==> config.mk <==
export PLATFORM = ihp-sg13g2
export DESIGN_NAME = fetch_queue
export DESIGN_NICKNAME = d
export VERILOG_FILES = /design/src/rtl/fetch_queue_pkg.sv /design/src/rtl/fetch_queue_storage.sv /design/src/rtl/fetch_queue.sv
export SDC_FILE = /design/constraint.sdc
export NUM_CORES = 1
export LEC_CHECK = 0
export BUFFER_PORTS_ARGS = -buffer_cell sg13g2_buf_2
export CAP_MARGIN = 20
export CORE_MARGIN = 18
export CORE_UTILIZATION = 31
export DETAILED_ROUTE_END_ITERATION = 10
export PLACE_DENSITY = 0.45
export SETUP_SLACK_MARGIN = 0.1
export SLEW_MARGIN = 15
export SYNTH_ARGS = -nofsm -noshare
export SYNTH_HDL_FRONTEND = slang
export SYNTH_SLANG_ARGS = --single-unit
export TNS_END_PERCENT = 10
==> constraint.sdc <==
create_clock -name clk -period 15.3 [get_ports clk]
set_input_delay 3.06 -clock clk [delete_from_list [all_inputs] [get_ports clk]]
set_output_delay 3.06 -clock clk [all_outputs]
set_load 0.02 [all_outputs]
==> src/rtl/fetch_queue_pkg.sv <==
// -----------------------------------------------------------------------------
// fetch_queue_pkg
// Shared definitions for the fetch queue slice that sits between the fetch
// stage and the decode stage.
//   WORD_WIDTH      : natural datapath width of pc and instruction words.
//   NOP_INSTRUCTION : bubble presented to decode whenever the queue is empty.
//   fetch_entry_t   : one buffered (pc, instruction) pair.
//   entry_pack      : helper that flattens a pair into the storage word layout.
// -----------------------------------------------------------------------------
package fetch_queue_pkg;

    localparam int WORD_WIDTH = 32;

    localparam logic [WORD_WIDTH-1:0] NOP_INSTRUCTION = 32'h0000_0000;

    typedef struct packed {
        logic [WORD_WIDTH-1:0] pc;
        logic [WORD_WIDTH-1:0] instruction;
    } fetch_entry_t;

    // Storage word layout: pc in the upper half, instruction in the lower half.
    function automatic fetch_entry_t entry_pack(input logic [WORD_WIDTH-1:0] pc,
                                                input logic [WORD_WIDTH-1:0] instruction);
        fetch_entry_t e;
        e.pc          = pc;
        e.instruction = instruction;
        return e;
    endfunction

endpackage

==> src/rtl/fetch_queue_storage.sv <==
// -----------------------------------------------------------------------------
// fetch_queue_storage
// DEPTH x (2*WIDTH) register array holding the buffered fetch pairs.
// Synchronous write port, combinational read port. Contents are only cleared
// by rst; a flush merely moves the pointers in the parent, leaving stale data.
//   clk, rst : clock, asynchronous active-high reset
//   we       : write enable
//   waddr    : write slot
//   wdata    : {pc, instruction} to store
//   raddr    : read slot (head of queue)
//   rdata    : {pc, instruction} at raddr
// -----------------------------------------------------------------------------
module fetch_queue_storage
    import fetch_queue_pkg::*;
#(
    parameter int DEPTH = 4,
    parameter int WIDTH = WORD_WIDTH
) (
    input  logic                     clk,
    input  logic                     rst,
    input  logic                     we,
    input  logic [$clog2(DEPTH)-1:0] waddr,
    input  logic [2*WIDTH-1:0]       wdata,
    input  logic [$clog2(DEPTH)-1:0] raddr,
    output logic [2*WIDTH-1:0]       rdata
);

    logic [2*WIDTH-1:0] mem_r [DEPTH];

    // Entry array: cleared on reset, written one slot per cycle.
    always_ff @(posedge clk or posedge rst) begin
        if (rst) begin
            for (int i = 0; i < DEPTH; i++) begin
                mem_r[i] <= {(2*WIDTH){1'b0}};
            end
        end else if (we) begin
            mem_r[waddr] <= wdata;
        end else begin
            mem_r[waddr] <= mem_r[waddr];
        end
    end

    // Combinational head read.
    always_comb begin
        rdata = mem_r[raddr];
    end

endmodule

==> src/rtl/fetch_queue.sv <==
// -----------------------------------------------------------------------------
// fetch_queue
// Small FIFO replacing the IF/ID register. Captures the (pc, instruction) pair
// from fetch each cycle, presents the oldest entry to decode, freezes fetch
// when full and discards everything on a taken branch (flush).
//   clk, rst        : clock, asynchronous active-high reset
//   flush           : branch taken; drop contents and this cycle's input pair
//   in_valid        : fetch presents a pair
//   in_pc           : pc from fetch (already pc+4)
//   in_instruction  : instruction word from fetch
//   freeze_out      : to fetch; high while the queue is full
//   decode_stall    : decode cannot accept the head this cycle
//   out_valid       : head entry valid
//   out_pc          : head pc (0 when empty)
//   out_instruction : head instruction (bubble when empty)
// Optional build macro FETCH_QUEUE_STATS_EN adds:
//   hwm_out         : highest occupancy seen since reset
//   flushed_out     : entries discarded by flushes, saturating at 16'hFFFF
// -----------------------------------------------------------------------------
module fetch_queue
    import fetch_queue_pkg::*;
#(
    parameter int DEPTH = 4,
    parameter int WIDTH = WORD_WIDTH
) (
    input  logic                       clk,
    input  logic                       rst,
    input  logic                       flush,
    input  logic                       in_valid,
    input  logic [WIDTH-1:0]           in_pc,
    input  logic [WIDTH-1:0]           in_instruction,
    output logic                       freeze_out,
    input  logic                       decode_stall,
    output logic                       out_valid,
    output logic [WIDTH-1:0]           out_pc,
`ifdef FETCH_QUEUE_STATS_EN
    output logic [WIDTH-1:0]           out_instruction,
    output logic [$clog2(DEPTH+1)-1:0] hwm_out,
    output logic [15:0]                flushed_out
`else
    output logic [WIDTH-1:0]           out_instruction
`endif
);

    localparam int AW = $clog2(DEPTH);
    localparam int CW = $clog2(DEPTH+1);
    localparam logic [CW-1:0] DEPTH_C = CW'(DEPTH);

    logic [AW-1:0]      wptr_r;
    logic [AW-1:0]      rptr_r;
    logic [CW-1:0]      count_r;
    logic [AW-1:0]      wptr_next_s;
    logic [AW-1:0]      rptr_next_s;
    logic [CW-1:0]      count_next_s;
    logic               full_s;
    logic               empty_s;
    logic               push_s;
    logic               pop_s;
    logic [2*WIDTH-1:0] wdata_s;
    logic [2*WIDTH-1:0] rdata_s;

    // Occupancy flags and handshake qualifiers; full/empty come only from count_r.
    always_comb begin
        full_s  = (count_r == DEPTH_C);
        empty_s = (count_r == {CW{1'b0}});
        push_s  = in_valid & ~full_s & ~flush;
        pop_s   = ~empty_s & ~decode_stall & ~flush;
        wdata_s = {in_pc, in_instruction};
    end

    // Next pointer/count; flush overrides any push or pop in the same cycle.
    always_comb begin
        wptr_next_s  = wptr_r;
        rptr_next_s  = rptr_r;
        count_next_s = count_r;
        if (flush) begin
            wptr_next_s  = {AW{1'b0}};
            rptr_next_s  = {AW{1'b0}};
            count_next_s = {CW{1'b0}};
        end else begin
            // Pointers are exactly log2(DEPTH) bits, so the increment wraps.
            if (push_s) begin
                wptr_next_s = wptr_r + AW'(1);
            end else begin
                wptr_next_s = wptr_r;
            end
            if (pop_s) begin
                rptr_next_s = rptr_r + AW'(1);
            end else begin
                rptr_next_s = rptr_r;
            end
            case ({push_s, pop_s})
                2'b10:   count_next_s = count_r + CW'(1);
                2'b01:   count_next_s = count_r - CW'(1);
                default: count_next_s = count_r;
            endcase
        end
    end

    // Pointer and occupancy registers.
    always_ff @(posedge clk or posedge rst) begin
        if (rst) begin
            wptr_r  <= {AW{1'b0}};
            rptr_r  <= {AW{1'b0}};
            count_r <= {CW{1'b0}};
        end else begin
            wptr_r  <= wptr_next_s;
            rptr_r  <= rptr_next_s;
            count_r <= count_next_s;
        end
    end

    fetch_queue_storage #(
        .DEPTH (DEPTH),
        .WIDTH (WIDTH)
    ) u_storage (
        .clk   (clk),
        .rst   (rst),
        .we    (push_s),
        .waddr (wptr_r),
        .wdata (wdata_s),
        .raddr (rptr_r),
        .rdata (rdata_s)
    );

    // Decode-side outputs: decoded from registered state only, bubble when empty.
    always_comb begin
        freeze_out = full_s;
        out_valid  = ~empty_s;
        if (empty_s) begin
            out_pc          = {WIDTH{1'b0}};
            out_instruction = WIDTH'(NOP_INSTRUCTION);
        end else begin
            out_pc          = rdata_s[2*WIDTH-1:WIDTH];
            out_instruction = rdata_s[WIDTH-1:0];
        end
    end

`ifdef FETCH_QUEUE_STATS_EN
    logic [CW-1:0] hwm_r;
    logic [15:0]   flushed_r;
    logic [16:0]   flushed_sum_s;

    // Discard accumulator with one spare bit to detect saturation.
    always_comb begin
        flushed_sum_s = {1'b0, flushed_r} + 17'(count_r);
    end

    // High-water mark tracks next occupancy so it matches count the same cycle it peaks.
    always_ff @(posedge clk or posedge rst) begin
        if (rst) begin
            hwm_r     <= {CW{1'b0}};
            flushed_r <= 16'h0000;
        end else begin
            if (count_next_s > hwm_r) begin
                hwm_r <= count_next_s;
            end else begin
                hwm_r <= hwm_r;
            end
            if (flush) begin
                flushed_r <= flushed_sum_s[16] ? 16'hFFFF : flushed_sum_s[15:0];
            end else begin
                flushed_r <= flushed_r;
            end
        end
    end

    // Statistics outputs.
    always_comb begin
        hwm_out     = hwm_r;
        flushed_out = flushed_r;
    end
`endif

endmodule

==> ihp-sg13g2_excerpts/config.mk <==
# Excerpt of ihp-sg13g2/config.mk
# A value set with ?= is a default, which the design's own settings replace.
export DONT_USE_CELLS += \
sg13g2_lgcp_1 \
sg13g2_sighold \
sg13g2_slgcp_1 \
sg13g2_dfrbp_2
export IO_PLACER_V ?= Metal2
export IO_PLACER_H ?= Metal3
export CORE_MARGIN ?= 17.5
export PLACE_DENSITY ?= 0.65
export MIN_ROUTING_LAYER    ?= Metal2
export MAX_ROUTING_LAYER    ?= Metal5
==> ihp-sg13g2_excerpts/tech.lef <==
# Excerpt of ihp-sg13g2/lef/sg13g2_tech.lef
LAYER Metal2
  TYPE ROUTING ;
  DIRECTION VERTICAL ;
  PITCH 0.48 ;
  WIDTH 0.20 ;
END Metal2
LAYER Metal3
  TYPE ROUTING ;
  DIRECTION HORIZONTAL ;
  PITCH 0.42 ;
  WIDTH 0.20 ;
END Metal3
LAYER Metal4
  TYPE ROUTING ;
  DIRECTION VERTICAL ;
  PITCH 0.48 ;
  WIDTH 0.20 ;
END Metal4
LAYER Metal5
  TYPE ROUTING ;
  DIRECTION HORIZONTAL ;
  PITCH 0.42 ;
  WIDTH 0.20 ;
END Metal5
# Excerpt of ihp-sg13g2/lef/sg13g2_stdcell.lef
SITE CoreSite
  CLASS CORE ;
  SIZE 0.48 BY 3.78 ;
END CoreSite
==> ihp-sg13g2_excerpts/setRC.tcl <==
# Excerpt of ihp-sg13g2/setRC.tcl
# kohm/um and pF/um, for estimates until the routed wires are extracted.
set_layer_rc -layer Metal2 -resistance 2.53519E-03 -capacitance 1.69121E-04
set_layer_rc -layer Metal3 -resistance 1.54329E-03 -capacitance 1.82832E-04
set_layer_rc -layer Metal4 -resistance 6.31424E-04 -capacitance 1.66454E-04
set_layer_rc -layer Metal5 -resistance 6.84051E-04 -capacitance 8.57431E-05
set_wire_rc -signal -resistance 2.07259E-03 -capacitance 1.73072E-04
set_wire_rc -clock -resistance 2.48603E-03 -capacitance 1.44812E-04
==> ihp-sg13g2_excerpts/cells.lib <==
/* Excerpt of the cell library that the flow read, with its values unchanged. It holds, for a
   selection of cell families, the type with the most instances after synthesis of run 1. Some cells
   of the worst setup path after synthesis of run 1 are included. Delay tables are given for some
   arcs of that path, cut to the rows and columns near its slews and loads. Of an arc's conditions,
   only those that set its delay on the path are kept. Further tables are examples, with their first
   few index points only. Other cells, attributes and tables are omitted. */
/* ihp-sg13g2/lib/sg13g2_stdcell_typ_1p20V_25C.lib */
library (sg13g2_stdcell_typ_1p20V_25C) {
  delay_model : table_lookup;
  capacitive_load_unit (1,pf);
  leakage_power_unit : "1pW";
  time_unit : "1ns";
  voltage_unit : "1V";
  nom_temperature : 25;
  nom_voltage : 1.2;
  operating_conditions (sg13g2_stdcell_typ_1p20V_25C) {
    process : 1;
    temperature : 25;
    voltage : 1.2;
  }
  power_lut_template (POWER_7x7ds1) {
    variable_1 : input_transition_time;
    variable_2 : total_output_net_capacitance;
  }
  lu_table_template (TIMING_DELAY_7x7ds1) {
    variable_1 : input_net_transition;
    variable_2 : total_output_net_capacitance;
  }
  power_lut_template (passive_POWER_7x1ds1) {
    variable_1 : input_transition_time;
  }
  cell (sg13g2_buf_1) {
    area : 7.2576;
    pin (X) {
      direction : "output";
      function : "A";
      timing () {
        related_pin : "A";
        timing_sense : positive_unate;
        timing_type : combinational;
        cell_rise (TIMING_DELAY_7x7ds1) {
          index_1 ("0.0186, 0.0966, 0.174");
          index_2 ("0.001, 0.0234, 0.039");
          values ( \
            "0.0497009, 0.115315, 0.158891", \
            "0.0829743, 0.149228, 0.192875", \
            "0.103788, 0.170779, 0.214343" \
          );
        }
      }
    }
    pin (A) {
      direction : "input";
      capacitance : 0.00226339;
    }
  }
  cell (sg13g2_buf_4) {
    area : 14.5152;
    cell_leakage_power : 337.354;
    pin (X) {
      direction : "output";
      function : "A";
      timing () {
        related_pin : "A";
        timing_sense : positive_unate;
        timing_type : combinational;
        cell_rise (TIMING_DELAY_7x7ds1) {
          index_1 ("0.0186, 0.0966, 0.174");
          index_2 ("0.001, 0.0936, 0.156, 0.2592");
          values ( \
            "0.0708627, 0.146472, 0.190494, 0.262318", \
            "0.112562, 0.189354, 0.233147, 0.305124", \
            "0.142069, 0.221334, 0.264958, 0.336668" \
          );
        }
      }
    }
    pin (A) {
      direction : "input";
      capacitance : 0.00370215;
    }
  }
  cell (sg13g2_dfrbpq_1) {
    area : 48.9888;
    cell_leakage_power : 510.516;
    pin (Q) {
      direction : "output";
      function : "IQ";
      timing () {
        related_pin : "CLK";
        timing_sense : non_unate;
        timing_type : rising_edge;
        cell_rise (TIMING_DELAY_7x7ds1) {
          index_1 ("0.0186, 0.0966");
          index_2 ("0.001, 0.0234");
          values ( \
            "0.156312, 0.221556", \
            "0.193883, 0.259702" \
          );
        }
      }
    }
    pin (CLK) {
      direction : "input";
      capacitance : 0.00276968;
      internal_power () {
        rise_power (passive_POWER_7x1ds1) {
          index_1 ("0.0186, 0.0966, 0.174");
          values ( \
            "0.0110468, 0.0106605, 0.0106869" \
          );
        }
      }
    }
    pin (D) {
      direction : "input";
      capacitance : 0.00141962;
    }
    pin (RESET_B) {
      direction : "input";
      capacitance : 0.00508666;
    }
    ff (IQ,IQN) {
      clear : "RESET_B'";
      clocked_on : "CLK";
      next_state : "D";
    }
  }
  cell (sg13g2_inv_1) {
    area : 5.4432;
    cell_leakage_power : 63.0032;
    pin (Y) {
      direction : "output";
      function : "!(A)";
    }
    pin (A) {
      direction : "input";
      capacitance : 0.00286745;
    }
  }
  cell (sg13g2_mux2_1) {
    area : 18.144;
    cell_leakage_power : 246.339;
    pin (X) {
      direction : "output";
      function : "(!S*A0)+(S*A1)";
      internal_power () {
        related_pin : "S";
        rise_power (POWER_7x7ds1) {
          index_1 ("0.0186, 0.0966, 0.174");
          index_2 ("0.001, 0.0234, 0.039");
          values ( \
            "0.00907677, 0.00945737, 0.00948487", \
            "0.00898543, 0.00934673, 0.00940513", \
            "0.00895423, 0.00924473, 0.00930633" \
          );
        }
      }
    }
    pin (A0) {
      direction : "input";
      capacitance : 0.00278055;
    }
    pin (A1) {
      direction : "input";
      capacitance : 0.00288461;
    }
    pin (S) {
      direction : "input";
      capacitance : 0.00505031;
    }
  }
  cell (sg13g2_mux4_1) {
    area : 38.1024;
    pin (X) {
      direction : "output";
      function : "(A0*(!S0*!S1))+(A1*(S0*!S1))+(A2*(!S0*S1))+(A3*(S0*S1))";
      timing () {
        related_pin : "S0";
        timing_sense : positive_unate;
        timing_type : combinational;
        when : "(!A2 * A3 * S1)";
        cell_rise (TIMING_DELAY_7x7ds1) {
          index_1 ("0.0966, 0.174, 0.3294");
          index_2 ("0.001, 0.0234, 0.039");
          values ( \
            "0.158619, 0.239544, 0.284612", \
            "0.187564, 0.270084, 0.315357", \
            "0.230923, 0.317411, 0.362997" \
          );
        }
      }
    }
    pin (A0) {
      direction : "input";
      capacitance : 0.0027824;
    }
    pin (A1) {
      direction : "input";
      capacitance : 0.00275974;
    }
    pin (A2) {
      direction : "input";
      capacitance : 0.00278105;
    }
    pin (A3) {
      direction : "input";
      capacitance : 0.00284281;
    }
    pin (S0) {
      direction : "input";
      capacitance : 0.00824878;
    }
    pin (S1) {
      direction : "input";
      capacitance : 0.00501805;
    }
  }
  cell (sg13g2_nor2b_1) {
    area : 9.072;
    cell_leakage_power : 130.258;
    pin (Y) {
      direction : "output";
      function : "!(A+!B_N)";
      timing () {
        related_pin : "B_N";
        timing_sense : positive_unate;
        timing_type : combinational;
        cell_rise (TIMING_DELAY_7x7ds1) {
          index_1 ("0.0186, 0.0966");
          index_2 ("0.001, 0.0234, 0.039");
          values ( \
            "0.0718906, 0.203199, 0.292994", \
            "0.105429, 0.236985, 0.327056" \
          );
        }
      }
    }
    pin (A) {
      direction : "input";
      capacitance : 0.00292348;
    }
    pin (B_N) {
      direction : "input";
      capacitance : 0.00226593;
    }
  }
}
=== The excerpt's cells in the synthesized netlist of run 1 ===
{| class="wikitable"
|+ Instances and area
! library cell !! count !! area (um2)
|-
| dfrbpq_1 || 263 || 12884.1
|-
| mux2_1 || 251 || 4554.1
|-
| nor2b_1 || 66 || 598.8
|-
| mux4_1 || 64 || 2438.6
|-
| buf_4 || 19 || 275.8
|-
| buf_1 || 16 || 116.1
|-
| inv_1 || 6 || 32.7
|-
| types not in the excerpt (25) || 67 || 1279.1
|-
| total || 752 || 22179.2
|}

=== Cell delays on the worst setup path before layout of run 1 ===
Ideal clock, no wire load.

* Path kind: register -> output
* Launch clock arrival: 0.0000 ns

{| class="wikitable"
|+ Arcs
! library cell !! arc !! edges !! slew at the input (ns) !! fanout !! output load (pF) !! cell delay (ns) !! arrival at the output (ns)
|-
| dfrbpq_1 || CLK -> Q || rise -> rise || 0.0000 || 1 || 0.0023 || 0.1511 || 0.1511
|-
| buf_1 || A -> X || rise -> rise || 0.0221 || 3 || 0.0092 || 0.0752 || 0.2263
|-
| buf_4 || A -> X || rise -> rise || 0.0474 || 10 || 0.0675 || 0.1409 || 0.3672
|-
| buf_4 || A -> X || rise -> rise || 0.0827 || 10 || 0.0983 || 0.1850 || 0.5522
|-
| mux4_1 || S0 -> X || rise -> rise || 0.1121 || 1 || 0.0023 || 0.1691 || 0.7213
|-
| nor2b_1 || B_N -> Y || rise -> rise || 0.0362 || 1 || 0.0200 || 0.1909 || 0.9122
|}

* Arrival time: 0.9122 ns
* Required time: 12.2400 ns
* Setup slack: 11.3278 ns

==> summary.txt, run 1 <==
Floorplanning
  • Total core area: 70600 um^2
  • Row count: 70
  • Die Wd: 303 um
  • Initial Utilization: 0.314
  • Die Y: 303 um
  • Die area: 92100 um^2
  • I/O Pins: 135
  • # Taps: 0

Pwr
  • Power Total: 2.15 mW
  • Maximum VDD drop: 0.685 mV
  • Power Density: 85.5 nW/um^2
  • LEAKAGE: 3030 nW

Clocking
  • CTS root buf: buf_8
  • Clock Latency Late Sink: 310 ps
  • Post-CTS setup buffers: 0
  • Clk buf depth: 3
  • H-tree depth: 3
  • CTS resizes: 0
  • CTS clk-pin slew, worst paths: 30 ps
  • TritonCTS Sinks: 263
  • Total CTS buffers: 42
  • Hold_buf cts: 0
  • CTS tree: done

Detailed routing
  • Metal3 routed WL: 20400 um
  • Wire per inst: 40.8 um
  • Wirelength, routed: 40500 um
  • Wire length on Metal2: 20000 um
  • Initial DRC Count: 207
  • Top layer used by detailed routing: Metal4
  • Vias per inst: 6.72
  • Metal4 routed WL: 106 um
  • DRT Pass-1 Iters: 4
  • ANT nets after route: 0
  • DRC violations left: 0
  • Vias after detailed routing: 6684

Finish
  • Fillers: 4301
  • Commonest non-fill, non-tap cells in the layout: 263 x dfrbpq_1, 251 x mux2_1, 134 x buf_2
  • Multi-input logic area: 8100 um^2
  • ANT cells: 0
  • Most common cell after layout, fill and taps aside: dfrbpq_1
  • Non-Filler Instances: 994
  • Final net count: 1057
  • Sequential Area: 12900 um^2
  • Ratio of cells with drive above 1 in the final layout: 0.194
  • Area Overhead vs Synth: 13.2%

Setup path
  • Crit path capture: out_instruction[23]
  • R2r worst-path depth: 9
  • Kind of critical path: reg2out
  • Setup slack, reg-to-reg: 13030 ps
  • Worst EP required: 12240 ps
  • R2R Path End: u_storage.mem_r[95]$_DFFE_PP0P_
  • FF-to-FF Start: count_r[1]$_DFFE_PP0P_
  • CP Launch Point: rptr_r[0]$_DFFE_PP0P_
  • CP Capture Type: primary output
  • Critical Path AT: 2360 ps
  • Worst setup SP type: register
  • Critical-path maximum fanout: 8

Global route
  • Vias in the first global route: 7941
  • Largest net degree at the start of global routing: 9
  • GRT Total Usage: 0.0578
  • First-pass GRT wire length: 61600 um
  • Total gr overflow: 0
  • Initial antenna violation count: 0

STA
  • Period utilization: 0.354
  • Worst slew margin: 0.791
  • RSZ-0062 raised after global routing: no
  • Setup Viol. Count Final: 0
  • Max Slew Vio Count: 0
  • Least-Margin Pin Slew: 525 ps
  • Fmax: 0.185 GHz
  • Pins over their fanout limit: 0
  • Post-Route Skew: 9.82 ps
  • Min Tclk post-route: 5420 ps
  • Sum Neg Setup Slack: 0 ps
  • Final Hold Viols: 0

Yosys
  • Yosys reg bits: 263
  • Synth area leader: dfrbpq_1
  • Syn avg cell area: 29.5 um^2
  • Mapped Area: 22200 um^2
  • Synthesized instance count: 752
  • Synth warn: 1
  • Synthesized Nets: 821
  • Largest cells by area after synthesis: dfrbpq_1 58%, mux2_1 21%, mux4_1 11%
  • Synth unique cells: 32
  • Sequential share of the synthesized area: 0.581
  • Yosys top cell area share: 0.581

Place
  • Hpwl dp: 30200 um
  • Number of port buffers: 134
  • Placed Instances: 944
  • Final Wtd Congestion: 0.502

Flow run
  • Max cap viols: 0

Min path
  • Min-delay worst type: reg2reg

Outcome
  • Outcome: complete, no violations
worst max-delay path, stage by stage, from the launching register on:
cell and delay, ps:
dfrbpq_1 270, buf_1 370, buf_1 430, buf_1 440
mux4_1 350, nor2b_1 90, buf_2 100
area by class of cell:
type | count | area share
Sequential cell | 263 | 0.513
Multi-Input combinational cell | 425 | 0.323
Timing Repair Buffer | 250 | 0.0819
Clock buffer | 49 | 0.0807
Inverter | 6 | 0.00130
Clock inverter | 1 | 0.000217
cells by family (layout without fill, tap and decap cells):
group / Yosys count / in the layout / synth area share
XOR/XNOR: 4 / 4 / 0.00262
flip-flops: 263 / 263 / 0.581
buffers and inverters: 64 / 306 / 0.0537
multiplexers: 320 / 320 / 0.320
AO/OA/AOI/OAI: 9 / 9 / 0.00425
AND/OR/NAND/NOR: 92 / 92 / 0.0387
power by group:
part | switching, mW | internal [mW] | total, mW
clock | 0.211 | 0.422 | 0.635
sequential | 0.0609 | 1.18 | 1.24
combinational | 0.0952 | 0.180 | 0.275
how the worst min path moves through the flow:
stage | start | endpoint | slack (ps) | depth (start not counted)
floorplan | u_storage.mem_r[128]$_DFFE_PP0P_ | u_storage.mem_r[128]$_DFFE_PP0P_ | 300 | 1
global placement | u_storage.mem_r[116]$_DFFE_PP0P_ | u_storage.mem_r[116]$_DFFE_PP0P_ | 310 | 1
detailed placement | u_storage.mem_r[168]$_DFFE_PP0P_ | u_storage.mem_r[168]$_DFFE_PP0P_ | 310 | 1
CTS | u_storage.mem_r[234]$_DFFE_PP0P_ | u_storage.mem_r[234]$_DFFE_PP0P_ | 320 | 1
global route | u_storage.mem_r[169]$_DFFE_PP0P_ | u_storage.mem_r[169]$_DFFE_PP0P_ | 320 | 1
finish | u_storage.mem_r[234]$_DFFE_PP0P_ | u_storage.mem_r[234]$_DFFE_PP0P_ | 310 | 1
per-stage QoR:
step / worst slack [ps] / utilization / area, um^2 / hold WS, ps
2_1_floorplan: 7590 / - / 22200 / 299
3_3_place_gp: 10080 / 0.327 / 23100 / 308
3_5_place_dp: 10040 / 0.327 / 23100 / 309
4_1_cts: 9790 / 0.356 / 25100 / 317
5_1_grt: 9670 / 0.356 / 25100 / 325
6_report: 9880 / 0.356 / 25100 / 314
Yosys cell counts:
master and count:
a21oi_1 2, a21oi_2 1, a221oi_1 1, a22oi_1 1
and2_1 1, and4_1 1, and4_2 1, buf_1 16
buf_16 13, buf_2 4, buf_4 19, buf_8 6
dfrbpq_1 263, inv_1 6, mux2_1 251, mux2_2 5
mux4_1 64, nand2_1 2, nand2b_1 1, nand2b_2 1
nand3_1 1, nand4_1 2, nor2_1 9, nor2b_1 66
nor3_1 2, nor3_2 1, nor4_1 1, o21ai_1 4
or2_1 1, or4_1 1, or4_2 1, xnor2_1 4
registers in the layout, summed over array words and instances, names as in the netlist:
signal and count:
count_r 3, rptr_r 2, u_storage.mem_r 256, wptr_r 2
routing by layer:
metal | up-vias | GRT usage
Metal5 | - | 0
Metal4 | 0 | 0
Metal3 | 7 | 0.105
Metal2 | 3159 | 0.127
Metal1 | 3518 | -
(Power assumes the default switching activity.)
==> inputs of run 2 (changes only) <==
Clock period 15.3 ns to 5.45 ns, I/O delays scaled along.
==> summary.txt, run 2 (synthesized netlist as in run 1, its figures left out) <==
Finish
  • Most flops, register: u_storage.mem_r
  • ANT cells: 0 (unchanged)
  • Post-route cell area: 25100 um^2 (about the same)
  • Fillers: 4283 (-0.42%)
  • Ratio of cells with drive above 1 in the final layout: 0.197 (+0.00302)
  • Non-Filler Instances: 994 (unchanged)
  • Area Overhead vs Synth: 13.2% (about the same)
  • Largest registers: u_storage.mem_r x256, count_r x3
  • Most common cell after layout, fill and taps aside: dfrbpq_1
  • Final net count: 1057 (unchanged)
  • Max reg flops: 256 (unchanged)
  • Commonest non-fill, non-tap cells in the layout: 263 x dfrbpq_1, 251 x mux2_1, 136 x buf_2

Floorplanning
  • Row count: 70 (unchanged)
  • Die area: 92100 um^2 (unchanged)
  • # Taps: 0 (unchanged)
  • Total core area: 70600 um^2 (unchanged)
  • I/O Pins: 135 (unchanged)
  • Initial Utilization: 0.314 (unchanged)
  • Die Wd: 303 um (unchanged)
  • Die Y: 303 um (unchanged)

Place
  • Number of port buffers: 134 (unchanged)
  • Final Wtd Congestion: 0.507 (+1.1%)
  • Placement Cell Area: 23100 um^2 (about the same)
  • Placed Instances: 944 (unchanged)
  • Pre-CTS setup slack: 2410 ps (-7630 ps)
  • Hpwl dp: 31100 um (+2.9%)

STA
  • Final Hold Viols: 0 (unchanged)
  • Setup Viol. Count Final: 0 (unchanged)
  • Fmax: 0.317 GHz
  • Period utilization: 0.579
  • RSZ-0062 raised after global routing: no
  • Setup WS post-layout: 2300 ps (-7590 ps)
  • Least-Margin Pin Slew: 799 ps (+275 ps)
  • Max Slew Vio Count: 0 (unchanged)
  • Worst slew margin: 0.681 (-0.109)
  • Pins over their fanout limit: 0 (unchanged)
  • Sum Neg Setup Slack: 0 ps (unchanged)
  • Post-Route Skew: 14.3 ps (+4.49 ps)
  • Min Tclk post-route: 3150 ps
  • Worst hold margin: 314 ps (+0.260 ps)

Setup path
  • CP peak stage delay: 340 ps (-100 ps)
  • R2r worst-path depth: 7 (-2)
  • Critical-path maximum fanout: 8 (unchanged)
  • R2R Path End: u_storage.mem_r[98]$_DFFE_PP0P_
  • Crit-path cells: buf_2 > buf_1 > buf_1 > buf_1 > mux4_1 > nor2b_1 > buf_2
  • Worst EP required: 4360 ps (-7880 ps)
  • Kind of critical path: reg2out
  • Cell mode on critical path: buf_1
  • Critical Path AT: 2060 ps (-300 ps)
  • FF-to-FF Start: count_r[1]$_DFFE_PP0P_
  • Setup slack, reg-to-reg: 3320 ps (-9710 ps)
  • Worst setup SP type: register
  • CP Capture Type: primary output
  • CP max stage cell: dfrbpq_1

Pwr
  • Power Density: 240 nW/um^2 (+180%)
  • Maximum VDD drop: 2.93 mV (+330%)
  • LEAKAGE: 3030 nW (about the same)

Clocking
  • Hold_buf cts: 0 (unchanged)
  • TritonCTS Sinks: 263 (unchanged)
  • CTS resizes: 0 (unchanged)
  • CTS root buf: buf_8
  • H-tree depth: 3 (unchanged)
  • Clock Latency Late Sink: 310 ps (about the same)
  • Total CTS buffers: 42 (unchanged)
  • CTS tree: done
  • Clk buf depth: 3 (unchanged)
  • Post-CTS setup buffers: 0 (unchanged)
  • CTS clk-pin slew, worst paths: 30 ps (about the same)

Detailed routing
  • ANT nets after route: 0 (unchanged)
  • Wirelength, routed: 42000 um (+3.6%)
  • Vias per inst: 6.77 (+0.75%)
  • Initial DRC Count: 250 (+21%)
  • DRT Pass-1 Iters: 4 (unchanged)
  • DRC violations left: 0 (unchanged)
  • Wire per inst: 42.2 um (+3.6%)
  • Vias after detailed routing: 6734 (+0.75%)

Min path
  • Hold path depth: 1 (unchanged)
  • HP Start: u_storage.mem_r[2]$_DFFE_PP0P_
  • Min-delay worst type: reg2reg
  • Min-Delay Endpoint: u_storage.mem_r[2]$_DFFE_PP0P_

Global route
  • GRT busiest layer: Metal2
  • Grt Metal2 use: 0.134 (+0.00673)
  • Grt Metal4 use: 0 (unchanged)
  • Initial antenna violation count: 0 (unchanged)
  • Largest net degree at the start of global routing: 9 (unchanged)
  • Metal3 Use GR: 0.107 (+0.00127)
  • First-pass GRT wire length: 63200 um (+2.7%)
  • Total gr overflow: 0 (unchanged)
  • Vias in the first global route: 8005 (+0.81%)
  • GRT Total Usage: 0.0596 (+0.00185)

Flow run
  • Max cap viols: 0 (unchanged)

Outcome
  • Outcome: complete, no violations
run 2: layout make-up:
type | count | area, um^2 | share of cell area
Timing Repair Buffer | 250 | 2060 | 0.0821
Clock buffer | 49 | 2030 | 0.0807
Multi-Input combinational cell | 425 | 8100 | 0.323
Clock inverter | 1 | 5.44 | 0.000217
Inverter | 6 | 34.5 | 0.00137
Sequential cell | 263 | 12900 | 0.513
run 2: power by group:
group	switching, mW	internal [mW]
sequential	0.179	3.30
clock	0.600	1.18
combinational	0.265	0.505
run 2: critical path, delay by kind of cell, from the launching register on:
family | cells | cell delay, ps
DFF | 1 | 340
buffers and inverters | 5 | 1130
and+or+nand+nor | 1 | 80
muxes | 1 | 200
run 2: how the worst max path moves through the flow:
stage                                startpoint                         endpoint  cells past startpoint  slack (ps)
after floorplan                             rst           count_r[0]$_DFFE_PP0P_                      1        1910
after global placement                    flush  u_storage.mem_r[93]$_DFFE_PP0P_                      7        2440
after detailed placement                  flush  u_storage.mem_r[86]$_DFFE_PP0P_                      7        2410
after CTS                 rptr_r[1]$_DFFE_PP0P_              out_instruction[27]                      7        2180
after global routing      rptr_r[1]$_DFFE_PP0P_              out_instruction[24]                      7        2050
final                     rptr_r[1]$_DFFE_PP0P_              out_instruction[24]                      7        2300
run 2: through the flow:
stage | total power [mW] | util
floorplan | 4.07 | -
CTS | 6.07 | 0.356
global route | 6.24 | 0.356
detailed placement | 4.28 | 0.327
finish | 6.03 | 0.356
global placement | 4.30 | 0.327
run 2: layer usage:
metal	wire (um)	vias to the layer above	part of all wire
Metal1	-	3511	-
Metal4	83	0	0.0020
Metal5	0	-	0
Metal3	20800	23	0.49
Metal2	21100	3200	0.50
==> inputs of run 3 (changes only) <==
Settings changed: PLACE_DENSITY 0.45 to 0.47.
Clock period 5.45 ns to 2.69 ns, I/O delays scaled along.
==> summary.txt, run 3 (synthesized netlist as in run 1, its figures left out) <==
Outcome
  • Outcome: complete, no violations

Setup path
  • Crit path capture: out_pc[23]
  • R2r worst-path depth: 6 (-1)
  • Kind of critical path: reg2out
  • Setup slack, reg-to-reg: 1110 ps (-2210 ps)
  • Crit-path cells: buf_2 > buf_1 > mux4_1 > nor2b_1 > buf_2
  • Worst Path Buf+Inv: 3 (-2)
  • Critical Path AT: 1530 ps (-530 ps)
  • Stages on the worst setup path: 5 (-2)
  • Cell mode on critical path: buf_2
  • CP max stage cell: dfrbpq_1
  • Crit-path leading delay family: buffers and inverters
  • Worst EP required: 2150 ps (-2210 ps)
  • FF-to-FF Start: count_r[2]$_DFFE_PP0P_
  • CP Launch Point: rptr_r[1]$_DFFE_PP0P_
  • R2R Path End: u_storage.mem_r[248]$_DFFE_PP0P_
  • Worst setup SP type: register
  • CP peak stage delay: 330 ps (about the same)
  • Critical-path maximum fanout: 8 (unchanged)
  • CP Capture Type: primary output

Floorplanning
  • Row count: 70 (unchanged)
  • Initial Utilization: 0.314 (unchanged)
  • # Taps: 0 (unchanged)
  • I/O Pins: 135 (unchanged)
  • Total core area: 70600 um^2 (unchanged)
  • Die Wd: 303 um (unchanged)
  • Die area: 92100 um^2 (unchanged)
  • Die Y: 303 um (unchanged)

Clocking
  • CTS clk-pin slew, worst paths: 30 ps (about the same)
  • Post-CTS setup buffers: 0 (unchanged)
  • CTS root buf: buf_8
  • Hold_buf cts: 0 (unchanged)
  • H-tree depth: 3 (unchanged)
  • Clk buf depth: 3 (unchanged)
  • Total CTS buffers: 42 (unchanged)
  • CTS resizes: 0 (unchanged)
  • CTS tree: done
  • Clock Latency Late Sink: 300 ps (about the same)
  • TritonCTS Sinks: 263 (unchanged)

Finish
  • Most common cell after layout, fill and taps aside: dfrbpq_1
  • Most flops, register: u_storage.mem_r
  • Final net count: 1069 (+1.1%)
  • Area Overhead vs Synth: 14.1%
  • Commonest non-fill, non-tap cells in the layout: 263 x dfrbpq_1, 251 x mux2_1, 150 x buf_2
  • Ratio of cells with drive above 1 in the final layout: 0.214 (+0.0165)
  • Largest registers: u_storage.mem_r x256, count_r x3
  • ANT cells: 0 (unchanged)
  • Max reg flops: 256 (unchanged)
  • Non-Filler Instances: 1006 (+1.2%)

Global route
  • Grt Metal2 use: 0.137 (+0.00295)
  • Total gr overflow: 0 (unchanged)
  • GRT Total Usage: 0.0601 (+0.000500)
  • Vias in the first global route: 8028 (+0.29%)
  • Metal3 Use GR: 0.106 (-0.000545)
  • Initial antenna violation count: 0 (unchanged)
  • Largest net degree at the start of global routing: 9 (unchanged)
  • First-pass GRT wire length: 63500 um (+0.38%)
  • Grt Metal4 use: 0 (unchanged)
  • GRT busiest layer: Metal2

STA
  • Pins over their fanout limit: 0 (unchanged)
  • Fmax: 0.483 GHz
  • Final Hold Viols: 0 (unchanged)
  • Worst slew margin: 0.829 (+0.148)
  • Least-Margin Pin Slew: 428 ps (-371 ps)
  • Max Slew Vio Count: 0 (unchanged)
  • Worst hold margin: 314 ps (-0.259 ps)
  • RSZ-0062 raised after global routing: no
  • Setup Viol. Count Final: 0 (unchanged)
  • Sum Neg Setup Slack: 0 ps (unchanged)
  • Post-Route Skew: 6.78 ps (-7.53 ps)
  • Period utilization: 0.769
  • Min Tclk post-route: 2070 ps

Place
  • Hpwl dp: 31500 um (+1.1%)
  • Final Wtd Congestion: 0.500 (-1.4%)
  • Placed Instances: 956 (+1.3%)
  • Number of port buffers: 134 (unchanged)

Pwr
  • LEAKAGE: 3020 nW (-0.27%)
  • Power Density: 484 nW/um^2 (+100%)
  • Maximum VDD drop: 4.20 mV (+43%)

Detailed routing
  • Wirelength, routed: 42300 um (+0.91%)
  • Wire per inst: 42.1 um (-0.29%)
  • Vias per inst: 6.75 (-0.36%)
  • ANT nets after route: 0 (unchanged)
  • Initial DRC Count: 176 (-30%)
  • Vias after detailed routing: 6791 (+0.85%)
  • DRC violations left: 0 (unchanged)
  • DRT Pass-1 Iters: 4 (unchanged)

Min path
  • Min-delay worst type: reg2reg

Flow run
  • Max cap viols: 0 (unchanged)
-- run 3: worst min path at each step --
stage | start | endpoint | slack, ps | depth (start not counted)
after floorplan | u_storage.mem_r[128]$_DFFE_PP0P_ | u_storage.mem_r[128]$_DFFE_PP0P_ | 300 | 1
after global placement | u_storage.mem_r[134]$_DFFE_PP0P_ | u_storage.mem_r[134]$_DFFE_PP0P_ | 310 | 1
after detailed placement | u_storage.mem_r[221]$_DFFE_PP0P_ | u_storage.mem_r[221]$_DFFE_PP0P_ | 310 | 1
after CTS | u_storage.mem_r[212]$_DFFE_PP0P_ | u_storage.mem_r[212]$_DFFE_PP0P_ | 320 | 1
after global routing | u_storage.mem_r[152]$_DFFE_PP0P_ | u_storage.mem_r[152]$_DFFE_PP0P_ | 320 | 1
final | u_storage.mem_r[9]$_DFFE_PP0P_ | u_storage.mem_r[9]$_DFFE_PP0P_ | 310 | 1
-- run 3: layout make-up --
class,count,area (um^2)
clock buffer,49,2030
clock inverter,1,5.44
fill,4273,45300
inverter,6,38.1
multi-input combinational,425,8100
sequential,263,12900
timing repair buffer,262,2250
-- run 3: layer usage --
layer   vias to the layer above  part of all wire  wire, um
Metal4                        0            0.0036       154
Metal5                        -                 0         0
Metal3                       19              0.49     20500
Metal2                     3228              0.51     21600
Metal1                     3544                 -         -
-- run 3: stage by stage --
step / cell area, um^2 / power [mW] / setup slack [ps] / utilization
floorplan: 22200 / 8.23 / 790 / -
global placement: 23300 / 8.71 / 869 / 0.330
detailed placement: 23300 / 8.70 / 876 / 0.330
CTS: 25300 / 12.3 / 526 / 0.358
global route: 25300 / 12.7 / 409 / 0.358
finish: 25300 / 12.2 / 621 / 0.358
-- run 3: power breakdown --
part           total [mW]  switching [mW]  internal [mW]
clock network        3.62            1.22           2.40
logic                1.59           0.556           1.04
registers            7.03           0.348           6.69
total                12.2            2.12           10.1
